$ cat src/rtl/conv1x1_sched_pkg.sv
// Shared definitions for the 1x1 convolution output-channel scheduler.
//   state_t    : scheduler FSM states
//   MAC_LAT    : edges from an issue cycle to its registered result
//   cnt_width  : counter width helper (clog2 with a minimum of 1)
package conv1x1_sched_pkg;

  typedef enum logic [1:0] {
    IDLE  = 2'd0,
    ISSUE = 2'd1,
    WAIT  = 2'd2,
    OUT   = 2'd3
  } state_t;

  localparam int MAC_LAT = 2;

  function automatic int cnt_width(input int n);
    return (n <= 2) ? 1 : $clog2(n);
  endfunction

endpackage

$ cat src/rtl/conv1x1_mac_lane.sv
// Shared pipelined MAC lane: one output channel's dot product per issue.
//   Stage 1 registers the IN_CH signed products plus bias and tag.
//   Stage 2 (combinational on stage-1 registers) sums products and bias
//   in a wide accumulator, truncates to Datawidth and optionally applies
//   ReLU; the consumer registers o_result when o_valid is high.
// Ports:
//   clk, rst          clock, async active-high reset
//   i_valid, i_tag    issue strobe and output-channel tag
//   i_pix, i_wgt      IN_CH packed samples / weights (channel i at i*Datawidth)
//   i_bias            bias for the issued channel
//   o_valid, o_tag    result strobe and its tag
//   o_result          truncated (and optionally clamped) result
module conv1x1_mac_lane #(
  parameter int Datawidth = 32,
  parameter int IN_CH     = 12,
  parameter int ReLU      = 0,
  parameter int TAG_W     = 2
) (
  input  logic                       clk,
  input  logic                       rst,
  input  logic                       i_valid,
  input  logic [TAG_W-1:0]           i_tag,
  input  logic [IN_CH*Datawidth-1:0] i_pix,
  input  logic [IN_CH*Datawidth-1:0] i_wgt,
  input  logic [Datawidth-1:0]       i_bias,
  output logic                       o_valid,
  output logic [TAG_W-1:0]           o_tag,
  output logic [Datawidth-1:0]       o_result
);

  localparam int PW    = 2 * Datawidth;
  localparam int ACC_W = PW + $clog2(IN_CH + 1);

  logic signed [PW-1:0]    w_prod [IN_CH];
  logic signed [PW-1:0]    r_prod [IN_CH];
  logic [Datawidth-1:0]    r_bias;
  logic [TAG_W-1:0]        r_tag;
  logic                    r_valid;
  logic signed [ACC_W-1:0] w_acc;
  logic [Datawidth-1:0]    w_res;

  // Operands are sign-extended to full product width before multiplying.
  always_comb begin
    for (int unsigned i = 0; i < IN_CH; i++) begin
      w_prod[i] = $signed({{Datawidth{i_pix[i*Datawidth+Datawidth-1]}}, i_pix[i*Datawidth +: Datawidth]})
                * $signed({{Datawidth{i_wgt[i*Datawidth+Datawidth-1]}}, i_wgt[i*Datawidth +: Datawidth]});
    end
  end

  always_ff @(posedge clk or posedge rst) begin
    if (rst) begin
      r_valid <= 1'b0;
      r_tag   <= '0;
      r_bias  <= '0;
      for (int unsigned i = 0; i < IN_CH; i++) r_prod[i] <= '0;
    end else begin
      r_valid <= i_valid;
      if (i_valid) begin
        r_tag  <= i_tag;
        r_bias <= i_bias;
        for (int unsigned i = 0; i < IN_CH; i++) r_prod[i] <= w_prod[i];
      end
    end
  end

  always_comb begin
    w_acc = {{(ACC_W-Datawidth){r_bias[Datawidth-1]}}, r_bias};
    for (int unsigned i = 0; i < IN_CH; i++) begin
      w_acc = w_acc + {{(ACC_W-PW){r_prod[i][PW-1]}}, r_prod[i]};
    end
    // Low Datawidth bits only: wraps with no saturation.
    w_res = Datawidth'(w_acc);
    if (ReLU != 0 && w_res[Datawidth-1]) w_res = '0;
  end

  assign o_valid  = r_valid;
  assign o_tag    = r_tag;
  assign o_result = w_res;

endmodule

$ cat src/rtl/conv1x1_oc_scheduler.sv
// Time-multiplexed 1x1 convolution: holds one pixel vector, issues one
// output channel per cycle to a shared MAC lane, gathers OUT_CH results
// into an output buffer and hands them downstream via valid/ready.
// Counts delivered pixels and pulses frame_done after the last of a frame.
// Ports:
//   clk, rst              clock, async active-high reset
//   in_valid/in_ready     pixel input handshake, in_data IN_CH samples
//   out_valid/out_ready   result handshake, out_data OUT_CH results
//   frame_done            one-cycle pulse after a frame's last delivery
//   busy                  scheduler not idle
module conv1x1_oc_scheduler
  import conv1x1_sched_pkg::*;
#(
  parameter int IMG_Width  = 3,
  parameter int IMG_Height = 3,
  parameter int Datawidth  = 32,
  parameter int IN_CH      = 12,
  parameter int OUT_CH     = 4,
  parameter int ReLU       = 0,
  parameter logic [OUT_CH*IN_CH*Datawidth-1:0] WEIGHTS = {(OUT_CH*IN_CH){Datawidth'(1)}},
  parameter logic [OUT_CH*Datawidth-1:0]       BIASES  =
    {Datawidth'(4), Datawidth'(3), Datawidth'(2), Datawidth'(1)}
) (
  input  logic                        clk,
  input  logic                        rst,
  input  logic                        in_valid,
  output logic                        in_ready,
  input  logic [IN_CH*Datawidth-1:0]  in_data,
  output logic                        out_valid,
  input  logic                        out_ready,
  output logic [OUT_CH*Datawidth-1:0] out_data,
  output logic                        frame_done,
  output logic                        busy
);

  localparam int NPIX = IMG_Width * IMG_Height;
  localparam int OC_W = cnt_width(OUT_CH);
  localparam int WT_W = cnt_width(MAC_LAT + 1);
  localparam int PC_W = cnt_width(NPIX);

  state_t                      r_state, w_state_nxt;
  logic [OC_W-1:0]             r_oc, w_oc_nxt;
  logic [WT_W-1:0]             r_wait, w_wait_nxt;
  logic [PC_W-1:0]             r_pcnt, w_pcnt_nxt;
  logic                        r_fdone, w_fdone_nxt;
  logic                        w_load, w_issue;
  logic [IN_CH*Datawidth-1:0]  r_pix;
  logic [OUT_CH*Datawidth-1:0] r_out;
  logic [IN_CH*Datawidth-1:0]  w_wgt;
  logic [Datawidth-1:0]        w_bias;
  logic                        w_mac_valid;
  logic [OC_W-1:0]             w_mac_tag;
  logic [Datawidth-1:0]        w_mac_res;

  always_ff @(posedge clk or posedge rst) begin
    if (rst) begin
      r_state <= IDLE;
      r_oc    <= '0;
      r_wait  <= '0;
      r_pcnt  <= '0;
      r_fdone <= 1'b0;
    end else begin
      r_state <= w_state_nxt;
      r_oc    <= w_oc_nxt;
      r_wait  <= w_wait_nxt;
      r_pcnt  <= w_pcnt_nxt;
      r_fdone <= w_fdone_nxt;
    end
  end

  always_comb begin
    w_state_nxt = r_state;
    w_oc_nxt    = r_oc;
    w_wait_nxt  = r_wait;
    w_pcnt_nxt  = r_pcnt;
    w_fdone_nxt = 1'b0;
    w_load      = 1'b0;
    w_issue     = 1'b0;
    case (r_state)
      IDLE: begin
        if (in_valid) begin
          w_load      = 1'b1;
          w_oc_nxt    = '0;
          w_state_nxt = ISSUE;
        end
      end
      ISSUE: begin
        w_issue = 1'b1;
        if (r_oc == OC_W'(OUT_CH - 1)) begin
          w_oc_nxt    = '0;
          w_wait_nxt  = WT_W'(MAC_LAT);
          w_state_nxt = WAIT;
        end else begin
          w_oc_nxt = r_oc + 1'b1;
        end
      end
      WAIT: begin
        w_wait_nxt = r_wait - 1'b1;
        if (r_wait == WT_W'(1)) w_state_nxt = OUT;
      end
      OUT: begin
        if (out_ready) begin
          w_state_nxt = IDLE;
          if (r_pcnt == PC_W'(NPIX - 1)) begin
            w_pcnt_nxt  = '0;
            w_fdone_nxt = 1'b1;
          end else begin
            w_pcnt_nxt = r_pcnt + 1'b1;
          end
        end
      end
      default: w_state_nxt = IDLE;
    endcase
  end

  always_ff @(posedge clk or posedge rst) begin
    if (rst)         r_pix <= '0;
    else if (w_load) r_pix <= in_data;
  end

  assign w_wgt  = WEIGHTS[r_oc*IN_CH*Datawidth +: IN_CH*Datawidth];
  assign w_bias = BIASES[r_oc*Datawidth +: Datawidth];

  conv1x1_mac_lane #(
    .Datawidth (Datawidth),
    .IN_CH     (IN_CH),
    .ReLU      (ReLU),
    .TAG_W     (OC_W)
  ) u_mac (
    .clk      (clk),
    .rst      (rst),
    .i_valid  (w_issue),
    .i_tag    (r_oc),
    .i_pix    (r_pix),
    .i_wgt    (w_wgt),
    .i_bias   (w_bias),
    .o_valid  (w_mac_valid),
    .o_tag    (w_mac_tag),
    .o_result (w_mac_res)
  );

  // Write-back runs off the lane's valid, independent of the FSM state.
  always_ff @(posedge clk or posedge rst) begin
    if (rst)              r_out <= '0;
    else if (w_mac_valid) r_out[w_mac_tag*Datawidth +: Datawidth] <= w_mac_res;
  end

  assign in_ready   = (r_state == IDLE);
  assign out_valid  = (r_state == OUT);
  assign busy       = (r_state != IDLE);
  assign out_data   = r_out;
  assign frame_done = r_fdone;

endmodule

$ cat config.mk
export PLATFORM = ihp-sg13g2
export DESIGN_NAME = conv1x1_oc_scheduler
export DESIGN_NICKNAME = d
export VERILOG_FILES = /design/src/rtl/conv1x1_sched_pkg.sv /design/src/rtl/conv1x1_mac_lane.sv /design/src/rtl/conv1x1_oc_scheduler.sv
export SDC_FILE = /design/constraint.sdc
export NUM_CORES = 2
export LEC_CHECK = 0
export BUFFER_PORTS_ARGS = -buffer_cell sg13g2_buf_2
export CORE_MARGIN = 22
export CORE_UTILIZATION = 25
export CTS_CLUSTER_SIZE = 6
export DETAILED_ROUTE_END_ITERATION = 6
export PLACE_DENSITY_LB_ADDON = 0.3
export SLEW_MARGIN = 20
export SYNTH_ARGS = -nofsm -noshare
export SYNTH_HDL_FRONTEND = slang
export SYNTH_SLANG_ARGS = --single-unit
$ cat constraint.sdc
create_clock -name clk -period 48.9 [get_ports clk]
set_input_delay 7.335 -clock clk [delete_from_list [all_inputs] [get_ports clk]]
set_output_delay 7.335 -clock clk [all_outputs]
set_load 0.05 [all_outputs]
==> flow_summary_export.csv <==
group,metric,value,unit
logic_synthesis,avgSynthCellArea,18.7,µm²
sta,fin_crit,9.52,ns
logic_synthesis,netlist_area,90200,µm²
logic_synthesis,synth-simple-area-share,0.108,
placement,portBuffers,519,
logic_synthesis,synth_comb_area_leader,"multiplexers",
final_layout,fin_area,102000,µm²
run_status,violations,"max-fanout violations",
logic_synthesis,yosys.area.top_type_share,0.496,
critical_path,cp_max_fo,8,
sta,hold_viol,0,
die,num_rows,158,
critical_path,timing.rr.end,"out_data[61]",
critical_path,cpPeakStageDelay,0.30,ns
die,io_pins,520,
placement,pre_cts_slack,38.78,ns
logic_synthesis,syn_nets,5224,
die,start_util,0.252,
placement,dpl.hpwl,156,mm
sta,fin_crit_sh,0.195,
drt,dr.pass1.iters,4,
grt,grt_overflow,0,
clocking,postCtsSetupBuffers,0,
run,maxCapViolations,0,
drt,drt_iter0_drc,1047,
logic_synthesis,synth_top_area_cell,"dfrbpq_1",
grt,grt_max_degree,17,
final_layout,layout.nets,5681,
drt,drc,0,
clocking,cts-root-buf,"buf_16",
hold_path,holdPathStages,2,
grt,gr-usage-metal3,0.106,
clocking,tritoncts.num_buffers,202,
logic_synthesis,synth_seq_cells,913,
grt,grtUsagemetal2,0.130,
sta,worst_slack,39.38,ns
clocking,insertion_delay,0.45,ns
critical_path,critPathCaptureType,"flip-flop",
clocking,hold_buffers,0,
critical_path,cp-startpoint,"in_valid",
clocking,clk_pin_slew,0.02,ns
die,tap_cells,0,
critical_path,cp_cell_sequence,"buf_2, and2_1, buf_1, buf_1, buf_1, buf_1, buf_1, buf_1, buf_1, buf_1, mux2_1",
critical_path,r2r_setup_slack,43.77,ns
critical_path,critPathRequiredTime,49.20,ns
die,die_h,645,µm
clocking,cts_tree,"built",
critical_path,crit_slowest_cell,"buf_1",
logic_synthesis,synth_ff_type,"dfrbpq_1",
sta,drv_fanout,1,
logic_synthesis,synthMuxAreaShare,0.158,
logic_synthesis,yosysWarnings,1,
logic_synthesis,syn_inst,4836,
clocking,cts.sink_count,913,
critical_path,worst-path-buf-inv,9,
logic_synthesis,ys_seq_area_frac,0.496,
placement,post_dp_cell_area,92500,µm²
die,fp.dieW,645,µm
placement,globalplace.congestion,0.527,
critical_path,rr_worst_depth,21,
die,core_area,359000,µm²
sta,worst_pin_slew,0.863,ns
drt,ant_nets,0,
logic_synthesis,synthTopCellsByArea,"dfrbpq_1, mux2_1, xnor2_1, buf_1, o21ai_1",
grt,grt_usage,0.0585,
critical_path,critPathTopFamily,"buffers and inverters",
grt,gr-usage-metal4,0.0000591,
critical_path,rr_startpoint,"u_mac.r_prod[455]",
grt,top_usage_layer,"Metal2",
drt,wl_per_cell,36.3,µm
sta,fin_skew,0.0226,ns
critical_path,endpoint,"r_pix[206]",
clocking,cts_resized,0,
critical_path,path_depth,11,
final_layout,syn_to_final_growth,13.0,%
critical_path,crit_path_frequent_cell,"buf_1",
logic_synthesis,synth-xor-area-share,0.0966,
final_layout,n_antenna_cell,0,
final_layout,drive_gt1_frac,0.141,
critical_path,crit_path_start_kind,"input pin",
final_layout,post-route-util,0.284,
logic_synthesis,synth_compound_area_frac,0.0861,
sta,slew_violations,0,
sta,max_freq,0.105,GHz
die,dieArea,416000,µm²
grt,grt_pass1_vias,36050,
sta,tns,0,ns
drt,vias,33478,
clocking,ctsLongestPathBuffers,4,
critical_path,critPathKind,"in -> reg",
sta,rsz0062_at_grt,"no",
grt,grt_pass1_wl,278,mm
critical_path,cp.arrival,9.83,ns
grt,antenna_found_initial,6,
drt,drt-total-wl,192,mm
hold_path,hp-class,"reg -> reg",
drt,viasPerCell,6.32,
sta,setup_viol_count_final,0,
run_status,outcome,"finished with violations",
logic_synthesis,ys_types,40,
final_layout,fill_cells,23359,
clocking,ctsHtreeMaxLevel,5,
sta,relSlewSlack,0.656,
[final cells by class]
cell class	instances	area [µm²]	share of cell area
Sequential cell	913	44700	0.439
Multi-Input combinational cell	3289	40400	0.397
Inverter	43	236	0.00231
Clock buffer	209	9480	0.0930
Timing Repair Buffer	844	7070	0.0693
Clock inverter	2	16.3	0.000160
[stage by stage]
step,std cells,hold WS [ns]
after floorplan,4836,0.262
after global placement,5089,0.273
after detailed placement,5089,0.276
after CTS,5300,0.213
after global routing,5300,0.250
final,5300,0.278
[cells in the final DEF (no fill, tap or decap), drive strengths merged, types with 14 or more instances in the layout]
cell type,synthesis,final
buf,589,1053
a21o,113,113
nand2b,41,41
nor4,14,14
inv,43,45
nand4,104,104
xor2,114,114
nor2b,24,24
nand2,352,352
o21ai,339,339
and2,39,39
or3,33,33
a21oi,210,210
nand3,61,61
or2,72,72
xnor2,486,486
a221oi,28,28
nor2,296,296
a22oi,84,84
and4,19,19
nor3,41,41
mux2,782,782
dfrbpq,913,913
[logic make-up after synthesis]
family | Yosys count
multiplexers | 783
AND/OR/NAND/NOR | 1132
buffers and inverters | 634
AO/OA/AOI/OAI | 774
XOR/XNOR | 600
flip-flops | 913
[synth_stat cells, types with 39 or more instances]
cell type	number
and2_1	39
nand4_1	104
nor2_1	294
a21o_1	113
a22oi_1	84
inv_1	42
xor2_1	114
dfrbpq_1	913
nand2_1	350
buf_1	528
nand3_1	61
a21oi_1	204
xnor2_1	486
or2_1	70
nand2b_1	41
mux2_1	781
o21ai_1	339
[layer usage]
metal | up-vias | wire, µm
Metal5 | - | 72
Metal4 | 10 | 1190
Metal3 | 251 | 94200
Metal2 | 15150 | 96700
Metal1 | 18067 | -
[flip-flops by register name, summed over array words and instances (netlist names)]
signal	count
r_state	2
frame_done	1
u_mac.r_bias	3
u_mac.o_valid	1
r_oc	2
r_pcnt	4
out_data	128
r_pix	384
r_wait	2
u_mac.r_prod	384
u_mac.o_tag	2
[worst min-delay path by stage]
stage	to	start	slack, ns
after CTS	u_mac.r_prod[662]	r_pix[54]	0.21
after global routing	u_mac.r_prod[662]	r_pix[54]	0.25
after detailed placement	out_data[121]	out_data[121]	0.28
after global placement	out_data[83]	out_data[83]	0.27
final	out_data[65]	out_data[65]	0.28
after floorplan	u_mac.r_prod[449]	r_pix[129]	0.26
[tightest hold or removal path: stages (launching register included)]
cell and delay, ns:
dfrbpq_1 0.17, nand2_1 0.03, o21ai_1 0.04
Power is not shown: default switching activity piles up to over one toggle a cycle in this logic, so the estimate is an artifact.
